File: src/rtl/boot_prog_loader.sv
// boot_prog_loader: boot-time memory programming controller.
//
// Assembles bytes from the boot UART receiver into DATA_W-bit words (little-endian)
// and writes them sequentially into one of NUM_BANKS SRAM write ports. The bank
// is chosen by the first (header) byte of a load. The system reset is held low
// while loading and released only after a clean end-of-program marker.
// A byte timeout, prog_i abort, address overflow and bad header all end in ERR.
//
// Optional feature: define BOOT_PROG_LOADER_CKSUM_EN to require a trailing
// checksum word (sum mod 2**DATA_W of all written words) after END_WORD.
//
// Ports:
//   clk_i       system clock
//   rst_i       asynchronous, active-high reset
//   prog_i      programming request (level); rising edge starts a load
//   rx_dv_i     one-cycle strobe, rx_byte_i valid
//   rx_byte_i   received UART byte
//   we_o        one-hot write strobe per bank
//   addr_o      word write address
//   wdata_o     write data
//   sys_rst_no  active-low reset for core and peripherals
//   busy_o      load in progress
//   done_o      sticky, last load completed successfully
//   err_o       sticky, last load failed
//   word_cnt_o  words written in the current/last load
module boot_prog_loader #(
   parameter int unsigned       DATA_W      = 32,
   parameter int unsigned       ADDR_W      = 12,
   parameter int unsigned       NUM_BANKS   = 2,
   parameter logic [DATA_W-1:0] END_WORD    = DATA_W'(32'h0000_0FFF),
   parameter int unsigned       TIMEOUT_CYC = 1_000_000
) (
   input  logic                 clk_i,
   input  logic                 rst_i,
   input  logic                 prog_i,
   input  logic                 rx_dv_i,
   input  logic [7:0]           rx_byte_i,
   output logic [NUM_BANKS-1:0] we_o,
   output logic [ADDR_W-1:0]    addr_o,
   output logic [DATA_W-1:0]    wdata_o,
   output logic                 sys_rst_no,
   output logic                 busy_o,
   output logic                 done_o,
   output logic                 err_o,
   output logic [ADDR_W:0]      word_cnt_o
);

   localparam int unsigned BPW    = DATA_W / 8;
   localparam int unsigned IDX_W  = (BPW > 1) ? $clog2(BPW) : 1;
   localparam int unsigned BANK_W = (NUM_BANKS > 1) ? $clog2(NUM_BANKS) : 1;
   localparam int unsigned TMO_W  = (TIMEOUT_CYC > 1) ? $clog2(TIMEOUT_CYC + 1) : 1;

   localparam logic [IDX_W-1:0]  LAST_IDX  = IDX_W'(BPW - 1);
   localparam logic [TMO_W-1:0]  TMO_LIM   = TMO_W'(TIMEOUT_CYC);
   localparam logic [ADDR_W:0]   DEPTH_CNT = {1'b1, {ADDR_W{1'b0}}};

   localparam logic [2:0] IDLE  = 3'd0;
   localparam logic [2:0] HDR   = 3'd1;
   localparam logic [2:0] BYTES = 3'd2;
   localparam logic [2:0] WRITE = 3'd3;
   localparam logic [2:0] DONE  = 3'd4;
   localparam logic [2:0] ERR   = 3'd5;
`ifdef BOOT_PROG_LOADER_CKSUM_EN
   localparam logic [2:0] CKSUM = 3'd6;
`endif

   logic [2:0]           state_q, state_d;
   logic                 prog_q;
   logic [BANK_W-1:0]    bank_q, bank_d;
   logic [IDX_W-1:0]     byte_idx_q, byte_idx_d;
   logic [DATA_W-1:0]    word_q, word_d;
   logic [TMO_W-1:0]     tmo_q, tmo_d;
   logic [NUM_BANKS-1:0] we_q, we_d;
   logic [ADDR_W-1:0]    addr_q, addr_d;
   logic [DATA_W-1:0]    wdata_q, wdata_d;
   logic                 srst_n_q, srst_n_d;
   logic                 busy_q, busy_d;
   logic                 done_q, done_d;
   logic                 err_q, err_d;
   logic [ADDR_W:0]      cnt_q, cnt_d;
`ifdef BOOT_PROG_LOADER_CKSUM_EN
   logic [DATA_W-1:0]    cksum_q, cksum_d;
`endif

   logic                 prog_rise;
   logic [TMO_W-1:0]     tmo_inc;
   logic                 tmo_expired;
   logic [DATA_W-1:0]    word_nx;
   logic                 capture;
   logic                 go_err;
   logic                 go_done;

   assign prog_rise   = prog_i & ~prog_q;
   assign tmo_inc     = tmo_q + 1'b1;
   assign tmo_expired = (TIMEOUT_CYC != 0) && (tmo_inc == TMO_LIM);

   // Current word with the incoming byte dropped into its lane.
   always_comb begin
      word_nx = word_q;
      for (int i = 0; i < BPW; i++) begin
         if (byte_idx_q == IDX_W'(i)) word_nx[8*i +: 8] = rx_byte_i;
      end
   end

   always_comb begin
      state_d    = state_q;
      bank_d     = bank_q;
      byte_idx_d = byte_idx_q;
      word_d     = word_q;
      tmo_d      = tmo_q;
      we_d       = '0;
      addr_d     = addr_q;
      wdata_d    = wdata_q;
      srst_n_d   = srst_n_q;
      busy_d     = busy_q;
      done_d     = done_q;
      err_d      = err_q;
      cnt_d      = cnt_q;
`ifdef BOOT_PROG_LOADER_CKSUM_EN
      cksum_d    = cksum_q;
`endif
      capture    = 1'b0;
      go_err     = 1'b0;
      go_done    = 1'b0;

      case (state_q)
         IDLE: srst_n_d = 1'b1;
         HDR: begin
            if (!prog_i || (!rx_dv_i && tmo_expired)) begin
               go_err = 1'b1;
            end else begin
               tmo_d = rx_dv_i ? '0 : tmo_inc;
               if (rx_dv_i) begin
                  if (32'(rx_byte_i) < NUM_BANKS) begin
                     bank_d  = BANK_W'(rx_byte_i);
                     state_d = BYTES;
                  end else begin
                     go_err = 1'b1;
                  end
               end
            end
         end
         BYTES: begin
            if (!prog_i || (!rx_dv_i && tmo_expired)) begin
               go_err = 1'b1;
            end else begin
               tmo_d   = rx_dv_i ? '0 : tmo_inc;
               capture = rx_dv_i;
            end
         end
         WRITE: begin
            // The strobe itself was issued on entry; here the bookkeeping follows.
            if (!prog_i) begin
               go_err = 1'b1;
            end else if (word_q == END_WORD) begin
`ifdef BOOT_PROG_LOADER_CKSUM_EN
               state_d = CKSUM;
               tmo_d   = '0;
`else
               go_done = 1'b1;
`endif
            end else if (cnt_q == DEPTH_CNT) begin
               go_err = 1'b1;
            end else begin
               cnt_d   = cnt_q + 1'b1;
               // Saturate: a full bank is caught by the count, never by wrapping.
               if (addr_q != '1) addr_d = addr_q + 1'b1;
`ifdef BOOT_PROG_LOADER_CKSUM_EN
               cksum_d = cksum_q + word_q;
`endif
               state_d = BYTES;
               tmo_d   = '0;
               capture = rx_dv_i;
            end
         end
`ifdef BOOT_PROG_LOADER_CKSUM_EN
         CKSUM: begin
            if (!prog_i || (!rx_dv_i && tmo_expired)) begin
               go_err = 1'b1;
            end else begin
               tmo_d = rx_dv_i ? '0 : tmo_inc;
               if (rx_dv_i) begin
                  word_d = word_nx;
                  if (byte_idx_q == LAST_IDX) begin
                     byte_idx_d = '0;
                     if (word_nx == cksum_q) go_done = 1'b1;
                     else go_err = 1'b1;
                  end else begin
                     byte_idx_d = byte_idx_q + 1'b1;
                  end
               end
            end
         end
`endif
         DONE: ;
         ERR:  ;
         default: state_d = IDLE;
      endcase

      // Write strobe is decided one cycle early so it is registered yet still
      // aligned with the WRITE cycle.
      if (capture) begin
         word_d = word_nx;
         if (byte_idx_q == LAST_IDX) begin
            byte_idx_d = '0;
            state_d    = WRITE;
            if (word_nx != END_WORD && cnt_d != DEPTH_CNT) begin
               we_d[bank_q] = 1'b1;
               wdata_d      = word_nx;
            end
         end else begin
            byte_idx_d = byte_idx_q + 1'b1;
         end
      end

      if (go_err) begin
         state_d  = ERR;
         err_d    = 1'b1;
         busy_d   = 1'b0;
         srst_n_d = 1'b0;
         we_d     = '0;
      end

      if (go_done) begin
         state_d  = DONE;
         done_d   = 1'b1;
         busy_d   = 1'b0;
         srst_n_d = 1'b1;
      end

      if (prog_rise) begin
         state_d    = HDR;
         done_d     = 1'b0;
         err_d      = 1'b0;
         cnt_d      = '0;
         addr_d     = '0;
         byte_idx_d = '0;
         tmo_d      = '0;
         busy_d     = 1'b1;
         srst_n_d   = 1'b0;
         we_d       = '0;
`ifdef BOOT_PROG_LOADER_CKSUM_EN
         cksum_d    = '0;
`endif
      end
   end

   always_ff @(posedge clk_i or posedge rst_i) begin
      if (rst_i) begin
         state_q    <= IDLE;
         prog_q     <= 1'b0;
         bank_q     <= '0;
         byte_idx_q <= '0;
         word_q     <= '0;
         tmo_q      <= '0;
         we_q       <= '0;
         addr_q     <= '0;
         wdata_q    <= '0;
         srst_n_q   <= 1'b0;
         busy_q     <= 1'b0;
         done_q     <= 1'b0;
         err_q      <= 1'b0;
         cnt_q      <= '0;
`ifdef BOOT_PROG_LOADER_CKSUM_EN
         cksum_q    <= '0;
`endif
      end else begin
         state_q    <= state_d;
         prog_q     <= prog_i;
         bank_q     <= bank_d;
         byte_idx_q <= byte_idx_d;
         word_q     <= word_d;
         tmo_q      <= tmo_d;
         we_q       <= we_d;
         addr_q     <= addr_d;
         wdata_q    <= wdata_d;
         srst_n_q   <= srst_n_d;
         busy_q     <= busy_d;
         done_q     <= done_d;
         err_q      <= err_d;
         cnt_q      <= cnt_d;
`ifdef BOOT_PROG_LOADER_CKSUM_EN
         cksum_q    <= cksum_d;
`endif
      end
   end

   assign we_o       = we_q;
   assign addr_o     = addr_q;
   assign wdata_o    = wdata_q;
   assign sys_rst_no = srst_n_q;
   assign busy_o     = busy_q;
   assign done_o     = done_q;
   assign err_o      = err_q;
   assign word_cnt_o = cnt_q;

endmodule

File: config.mk
export PLATFORM = asap7
export DESIGN_NAME = boot_prog_loader
export DESIGN_NICKNAME = d
export VERILOG_FILES = /design/src/rtl/boot_prog_loader.sv
export SDC_FILE = /design/constraint.sdc
export NUM_CORES = 1
export LEC_CHECK = 0
export BUFFER_PORTS_ARGS = -buffer_cell BUFx2_ASAP7_75t_R
export CAP_MARGIN = 0
export CORE_MARGIN = 1
export CORE_UTILIZATION = 50
export CORNER = BC
export DETAILED_ROUTE_END_ITERATION = 12
export GPL_TIMING_DRIVEN = 0
export PLACE_DENSITY = 0.81
export SLEW_MARGIN = 30
export SYNTH_ARGS = -nofsm -noshare
export SYNTH_HDL_FRONTEND = slang
export SYNTH_SLANG_ARGS = --single-unit
export TNS_END_PERCENT = 5
File: constraint.sdc
# times in ps, capacitances in fF
create_clock -name clk_i -period 340 [get_ports clk_i]
set_input_delay 17 -clock clk_i [delete_from_list [all_inputs] [get_ports clk_i]]
set_output_delay 17 -clock clk_i [all_outputs]
set_load 0.5 [all_outputs]
==> flow_summary.ini, run 1 <==
[synth]
synth-async-reset-ratio = 1.00
synth_warnings = 1
synth_flop_cell = DFFASRHQNx1
yosys-top-cells-area = DFFASRHQNx1 42%, AO21x1 5.0%, INVx1 4.4%
syn_area_um2 = 110
syn_area_per_cell_um2 = 0.137
synthTopCellsByCount = 122 x DFFASRHQNx1, 110 x INVx1, 63 x AO21x1
ys_types = 41
ys_seq_area_frac = 0.421
ys_ff_latch = 122
synth_area_leader_cell = DFFASRHQNx1
synth_top_area_frac = 0.421
netlist_instances = 802
yosysMostFrequentCell = DFFASRHQNx1

[global_routing]
grt_first_pass_wirelength_um = 3930
grt_pass1_vias = 7771
grt.overflow.total = 0
grt_usage = 0.107
grt_max_degree = 45

[sta]
relSlewSlack = 0.777
setup_viol = 0
fmax_mhz = 2990
slew_viol_final = 0
tightest_slew_ps = 71.3
final_hold_viol_count = 0
rsz0062_at_grt = true
post-route-min-period_ps = 335
skew_ps = 4.10
min_period_over_period = 0.985
holdWs_ps = 6.74

[setup_path]
endpoint_kind = register
rr_startpoint = tmo_q[2]
cp_max_fo = 10
start_kind = register
endpoint = tmo_q[17]
path_class = reg2reg
r2r_slack_ps = 5
critPathRequiredTime_ps = 385
r2r-end = tmo_q[17]
crit_path_start = tmo_q[2]
reg2reg_depth = 11
cp.arrival_ps = 380

[drt]
drc = 0
drtPass1Iterations = 4
drt_iter0_markers = 323
wl_um = 2490
ant_nets = 0
wl_per_cell_um = 2.09
avgViaCountPerCell = 7.43
vias = 8830

[place]
place.gp.congestion = 0.588
io_buffers = 68
dp_hpwl_um = 1780

[floorplan]
floorplan.initialDensity = 0.511
die_area_um2 = 283
ios = 75
core_um2 = 215
rows = 54
die_w_um = 16.8
die_h_um = 16.8

[finish]
fin_nets = 1080
fin_util = 0.625
drive_gt1_frac = 0.329
n_antenna_cell = 0
fill_cells = 1147
area_growth_syn_to_layout_pct = 22.3

[clock_network]
clock_latency_ps = 62
numClockSinks = 122
ctsLongestPathBuffers = 2
clk_pin_slew_ps = 12
tritoncts = built
numCtsBuffers = 17
root_buffer = BUFx4
htreeDepth = 4

[power_and_ir_drop]
ir_worst_vdd_v = 0.00390
power_density_mw_per_mm2 = 8950
total_power_mw = 1.20
p_leak_nw = 81.4

[worst_hold_path]
holdCritPathClass = in2reg
worstHoldPathCells = 5

[outcome]
status = complete, no violations

[run]
maxCapViolations = 0
where the power goes:
part	total [mW]	switching (mW)	internal, mW
Clock	0.627	0.235	0.392
Sequential	0.424	0.0185	0.405
Combinational	0.152	0.0877	0.0645
logic make-up (layout without fill, tap and decap cells):
logic type | count (synthesis) | in the layout | synth area share
simple gates | 283 | 283 | 0.242
compound gates | 218 | 218 | 0.226
buf+inv | 159 | 317 | 0.0826
flops | 122 | 122 | 0.421
xor+xnor | 19 | 19 | 0.0279
other cells | 1 | 122 | 0.000398
registers in the layout, summed over array words and instances, names as in the netlist:
register and flops:
wdata_o 32, done_o 1, word_q 32, busy_o 1, we_o 2, state_q 3, word_cnt_o 13, tmo_q 20
sys_rst_no 1, err_o 1, prog_q 1, addr_o 12, byte_idx_q 2, bank_q 1
cell type report:
cell class                      instances  area, µm²  share of cell area
Buffer                                 49       4.48              0.0333
Clock buffer                           24       4.67              0.0347
Inverter                              110       4.86              0.0361
Clock inverter                          8      0.671             0.00499
Tap cell                              108       3.15              0.0234
Tie cell                              122       5.34              0.0397
Sequential cell                       122       46.2               0.344
Timing Repair Buffer                  126       10.4              0.0770
Multi-Input combinational cell        520       54.6               0.406
worst min-delay path by stage:
stage	startpoint	to	slack (ps)
2_1_floorplan	prog_i	prog_q	7
3_3_place_gp	prog_i	prog_q	21
3_5_place_dp	prog_i	prog_q	21
4_1_cts	rx_byte_i[5]	word_q[13]	4
5_1_grt	prog_i	prog_q	4
6_report	prog_i	prog_q	7
repair_timing:
item,CTS,global route
setup endpoints to repair,42,35
hold endpoints to repair,94,0
hold buffers,26,0
pin swaps,4,6
gates resized for setup,7,6
setup buffers,17,12
layer usage:
layer  GRT usage  routed length (µm)  vias to the layer above
M7             0                   0                        -
M6             0                   7                        0
M5        0.0291                  69                        4
M4        0.0227                 293                       75
M3         0.211                1220                      697
M2         0.262                 894                     4837
M1             -                   -                     3217
metrics by stage:
stage / cells / cell area [µm²] / TNS, ps / setup slack, ps
2_1_floorplan: 923 / 115 / 0 / 3.07
3_3_place_gp: 1099 / 123 / -646 / -20.1
3_5_place_dp: 1102 / 124 / -640 / -19.9
4_1_cts: 1177 / 133 / 0 / 0.0279
5_1_grt: 1189 / 134 / -0.611 / -0.568
6_report: 1189 / 134 / 0 / 5.12
critical path: stages (launching register included):
cell and delay, ps:
DFFASRHQNx1 43, OR4x1 27, BUFx2 23, OR4x2 42
OR5x1 34, BUFx2 21, XNOR2x2 24, OAI21x1 12
OR3x2 33, BUFx4f 23, OA21x2 21, OAI22x1 10
cell usage in the layout, fill, tap and decap left out, drive strengths merged, types with 2 or more instances in the layout:
master	instances
NAND2	44
AOI22	32
AND4	17
AO221	2
BUF	199
OR4	19
OA21	32
AOI211	2
AND2	37
AO22	6
TIEHI	122
AND3	29
OR2	14
NOR2	53
AO21	63
OR5	12
OAI22	9
NAND3	3
INV	118
AND5	11
OA211	31
OAI21	17
OR3	40
AOI21	8
XNOR2	17
DFFASRHQN	122
NOR3	4
XOR2	2
AO32	12
(Power assumes the default switching activity.)
==> run 2: changes to the inputs <==
--- a/config.mk
+++ b/config.mk
@@ -12,7 +12,7 @@
 export CORNER = BC
 export DETAILED_ROUTE_END_ITERATION = 12
 export GPL_TIMING_DRIVEN = 0
-export PLACE_DENSITY = 0.81
+export PLACE_DENSITY = 0.79
 export SLEW_MARGIN = 30
 export SYNTH_ARGS = -nofsm -noshare
 export SYNTH_HDL_FRONTEND = slang
==> constraint.sdc (replaced) <==
# times in ps, capacitances in fF
create_clock -name clk_i -period 420 [get_ports clk_i]
set_input_delay 21 -clock clk_i [delete_from_list [all_inputs] [get_ports clk_i]]
set_output_delay 21 -clock clk_i [all_outputs]
set_load 0.5 [all_outputs]
==> run 2 against run 1 <==
Compared with the run above:
- clock-buffer cell count did not move
- largest power group unchanged
- core utilization shrank 1.5 points
- maximum frequency is 9.5% lower
- wire length decreased by 0.64%
- global-route usage barely moved
- critical endpoint is now wdata_o[1]
==> flow_summary.ini, run 2 (synthesis gave the netlist of run 1 again) <==
[drt]
drt_iter0_markers = 329
wl_um = 2470
vias = 8671
wl_per_cell_um = 2.14
drtPass1Iterations = 4
drc = 0
ant_nets = 0
avgViaCountPerCell = 7.50

[floorplan]
die_area_um2 = 283
ios = 75
die_w_um = 16.8
rows = 54
die_h_um = 16.8
core_um2 = 215
floorplan.initialDensity = 0.511

[setup_path]
rr_startpoint = word_cnt_o[0]
cp.arrival_ps = 417
cp_max_fo = 10
path_class = reg2reg
endpoint_kind = register
start_kind = register
crit_path_start = word_cnt_o[0]
critPathRequiredTime_ps = 467

[clock_network]
htreeDepth = 4
numClockSinks = 122
ctsLongestPathBuffers = 2
numCtsBuffers = 17
clock_latency_ps = 63
postCtsSetupRepairBufs = 0
clk_pin_slew_ps = 11
tritoncts = built
holdBufCountCts = 21
root_buffer = BUFx4
ctsResizeCount = 0

[power_and_ir_drop]
power_density_mw_per_mm2 = 7400
total_power_mw = 0.970
ir_worst_vdd_v = 0.00324
p_leak_nw = 76.6

[sta]
rsz0062_at_grt = false
fmax_mhz = 2700
relSlewSlack = 0.758
final_hold_viol_count = 0
min_period_over_period = 0.881
setup_viol = 0
slew_viol_final = 0
fin_ws_ps = 49.9
tightest_slew_ps = 77.3
holdWs_ps = 1.69
tns_ps = 0
post-route-min-period_ps = 370
skew_ps = 4.29

[global_routing]
grt_pass1_vias = 7484
grt_first_pass_wirelength_um = 3870
grt_max_degree = 44
grt.overflow.total = 0
grt_usage = 0.107

[finish]
fin_area_um2 = 131
area_growth_syn_to_layout_pct = 19.4
fin_nets = 1047
final_common_cell = BUFx2
drive_gt1_frac = 0.303
n_antenna_cell = 0
final_cell_mix = 133 x BUFx2, 122 x DFFASRHQNx1, 122 x TIEHIx1, 109 x INVx1, 63 x AO21x1

[place]
postPlaceCellArea_um2 = 124
dp_hpwl_um = 1810
place.gp.congestion = 0.580
io_buffers = 68
pre_cts_ws_ps = 58.1

[worst_hold_path]
min-delay-start = rx_byte_i[1]
holdCritPathClass = in2reg

[outcome]
status = complete, no violations

[run]
maxCapViolations = 0
-- run 2: where the power goes --
| group | internal (mW) | leakage, nW | switching [mW] | total (mW) |
|---|---|---|---|---|
| Combinational | 0.0487 | 57.7 | 0.0683 | 0.117 |
| Sequential | 0.328 | 13.9 | 0.0165 | 0.345 |
| Clock | 0.318 | 4.87 | 0.190 | 0.508 |
| Total | 0.695 | 76.6 | 0.275 | 0.970 |
-- run 2: through the flow --
step	std cells	utilization
after global placement	1099	0.573
after CTS	1155	0.610
after floorplan	923	-
after global routing	1156	0.610
after detailed placement	1102	0.578
final	1156	0.610
-- run 2: routing by layer --
layer | vias to the layer above | global-route usage | routed length [µm]
M2 | 4743 | 0.260 | 881
M7 | - | 0 | 0
M3 | 703 | 0.206 | 1200
M5 | 0 | 0.0264 | 59
M6 | 0 | 0 | 0
M4 | 74 | 0.0313 | 326
M1 | 3151 | - | -
-- run 2: final cells by class --
cell class              count  area [µm²]
multi-input cells         520        54.5
inverters                 110        4.84
fillers                  1138        83.8
tie cells                 122        5.34
clock inverters             8       0.656
repair buffers             93        7.52
flip-flops and latches    122        46.2
well taps                 108        3.15
plain buffers              49        4.26
clock buffers              24        4.67
-- run 2: final timing paths --
kind	endpoint	slack, ps	cells after the start
min in group asynchronous	wdata_o[31]	3	5
worst max register to register	wdata_o[1]	50	10
worst max-delay path	wdata_o[1]	50	10
worst min register to register	wdata_o[18]	39	1
max in group asynchronous	byte_idx_q[0]	376	5
worst min-delay path	word_q[1]	2	3
-- run 2: worst max-delay path, cell delays in order, from the launching register on --
cell         delay, ps
DFFASRHQNx1         61
OR4x2               44
OR4x2               41
OR3x1               28
OR4x1               35
XNOR2x1             19
OR5x1               31
OR5x1               39
BUFx6f              20
BUFx12f             17
AOI22x1             11
==> run 3: changes to the inputs <==
--- a/config.mk
+++ b/config.mk
@@ -8,11 +8,11 @@
 export BUFFER_PORTS_ARGS = -buffer_cell BUFx2_ASAP7_75t_R
 export CAP_MARGIN = 0
 export CORE_MARGIN = 1
-export CORE_UTILIZATION = 50
+export CORE_UTILIZATION = 65
 export CORNER = BC
 export DETAILED_ROUTE_END_ITERATION = 12
 export GPL_TIMING_DRIVEN = 0
-export PLACE_DENSITY = 0.79
+export PLACE_DENSITY = 0.95
 export SLEW_MARGIN = 30
 export SYNTH_ARGS = -nofsm -noshare
 export SYNTH_HDL_FRONTEND = slang
==> run 3 against run 2 <==
Compared with the run above:
- sequential power about the same
- highest routed layer is now M6
- total power up 1.3%
- die area down 20%
==> flow_summary.ini, run 3 (synthesis gave the netlist of run 1 again) <==
[outcome]
status = complete, no violations

[worst_hold_path]
worstHoldPathCells = 3
holdCritPathClass = in2reg

[finish]
drive_gt1_frac = 0.303
area_growth_syn_to_layout_pct = 19.1
fin_nets = 1046
fin_util = 0.795
n_antenna_cell = 0
final_cell_mix = 133 x BUFx2, 122 x DFFASRHQNx1, 122 x TIEHIx1, 109 x INVx1, 63 x AO21x1
final_common_cell = BUFx2

[drt]
drtPass1Iterations = 5
wl_um = 2430
avgViaCountPerCell = 7.68
drt_iter0_markers = 378
vias = 8765
ant_nets = 0
wl_per_cell_um = 2.13
drc = 0

[power_and_ir_drop]
sw_frac_of_total = 0.280
comb_power_share = 0.120
p_leak_nw = 76.7
seqPwrFrac = 0.351
netSwitchingPower_mw = 0.275
power_frac_clock = 0.530
intPower_mw = 0.707
power_density_mw_per_mm2 = 7510
ir_worst_vdd_v = 0.00313

[clock_network]
tritoncts = built
htreeDepth = 4
root_buffer = BUFx4
postCtsSetupRepairBufs = 0
numCtsBuffers = 17
clock_latency_ps = 63
ctsResizeCount = 0
numClockSinks = 122
ctsLongestPathBuffers = 2
clk_pin_slew_ps = 11

[sta]
final_hold_viol_count = 0
post-route-min-period_ps = 369
rsz0062_at_grt = false
skew_ps = 4.55
setup_viol = 0
relSlewSlack = 0.785
tns_ps = 0
min_period_over_period = 0.879
slew_viol_final = 0
tightest_slew_ps = 68.9
fmax_mhz = 2710

[setup_path]
endpoint_kind = register
start_kind = register
reg2reg_depth = 10
path_class = reg2reg
cp.arrival_ps = 415
cp_max_fo = 10
critPathRequiredTime_ps = 466

[floorplan]
floorplan.initialDensity = 0.668
die_area_um2 = 225
die_h_um = 15.0
ios = 75
die_w_um = 15.0
core_um2 = 164
rows = 47

[global_routing]
grt_first_pass_wirelength_um = 3850
grt_max_degree = 45
grt_usage = 0.132
grt.overflow.total = 0
grt_pass1_vias = 7581

[place]
dp_hpwl_um = 1740
place.gp.congestion = 0.640
io_buffers = 68

[run]
maxCapViolations = 0
## run 3: changes by cell type in the layout (fill, tap and decap cells not counted)
cell	change
BUFx12	+2
BUFx8	-2
INVx3	-1
INVx4	-1
INVx5	+1
## run 3: timing repair
| action | CTS | global route |
|---|---|---|
| hold buffers | 21 | 0 |
| endpoints found under the setup margin | 0 | 0 |
| endpoints found under the hold margin | 125 | 0 |
## run 3: final cells by class
type	count	area, µm²
plain buffers	49	4.26
tie cells	122	5.34
clock buffers	25	4.86
fillers	709	33.7
well taps	94	2.74
repair buffers	92	7.45
inverters	110	4.84
flip-flops and latches	122	46.2
clock inverters	7	0.598
multi-input cells	520	54.5
## run 3: critical path: stages (launching register included)
cell and delay, ps:
DFFASRHQNx1 60, OR4x2 44, OR4x2 42, OR3x1 28
OR4x1 35, XNOR2x1 19, OR5x1 31, OR5x1 38
BUFx6f 20, BUFx12f 17, AOI22x1 11
## run 3: path summary, 6_finish.rpt
check,endpoint,start,slack [ps]
setup / recovery,wdata_o[13],word_cnt_o[0],51
hold / removal,word_q[25],rx_byte_i[1],2
setup reg to reg,wdata_o[13],word_cnt_o[0],51
hold reg to reg,wdata_o[8],wdata_o[8],39
max in group asynchronous,word_cnt_o[6],rst_i,361
min in group asynchronous,wdata_o[0],rst_i,3
## run 3: power groups by stage
stage	sequential (mW)	combinational [mW]	clock, mW
6_report	0.345	0.118	0.520
5_1_grt	0.345	0.123	0.536
4_1_cts	0.344	0.116	0.521
3_5_place_dp	0.351	0.111	0
3_3_place_gp	0.355	0.105	0
2_1_floorplan	0.351	0.0876	0
## run 3: metrics by stage
stage | power [mW] | hold WS [ps] | cell area, µm² | setup WS (ps) | std cells
after floorplan | 0.439 | 11.0 | 115 | 83.1 | 923
after global placement | 0.460 | 25.3 | 123 | 61.4 | 1085
after detailed placement | 0.462 | 25.2 | 124 | 58.9 | 1088
after CTS | 0.981 | 0.863 | 131 | 54.7 | 1141
after global routing | 1.00 | 0.125 | 131 | 44.4 | 1141
final | 0.983 | 2.18 | 131 | 50.9 | 1141
## run 3: metal layers
layer | GRT usage | routed length [µm] | vias to the layer above
M7 | 0 | 0 | -
M6 | 0 | 9 | 0
M5 | 0.0369 | 83 | 11
M4 | 0.0363 | 390 | 118
M3 | 0.263 | 1180 | 899
M2 | 0.312 | 764 | 4588
M1 | - | - | 3149
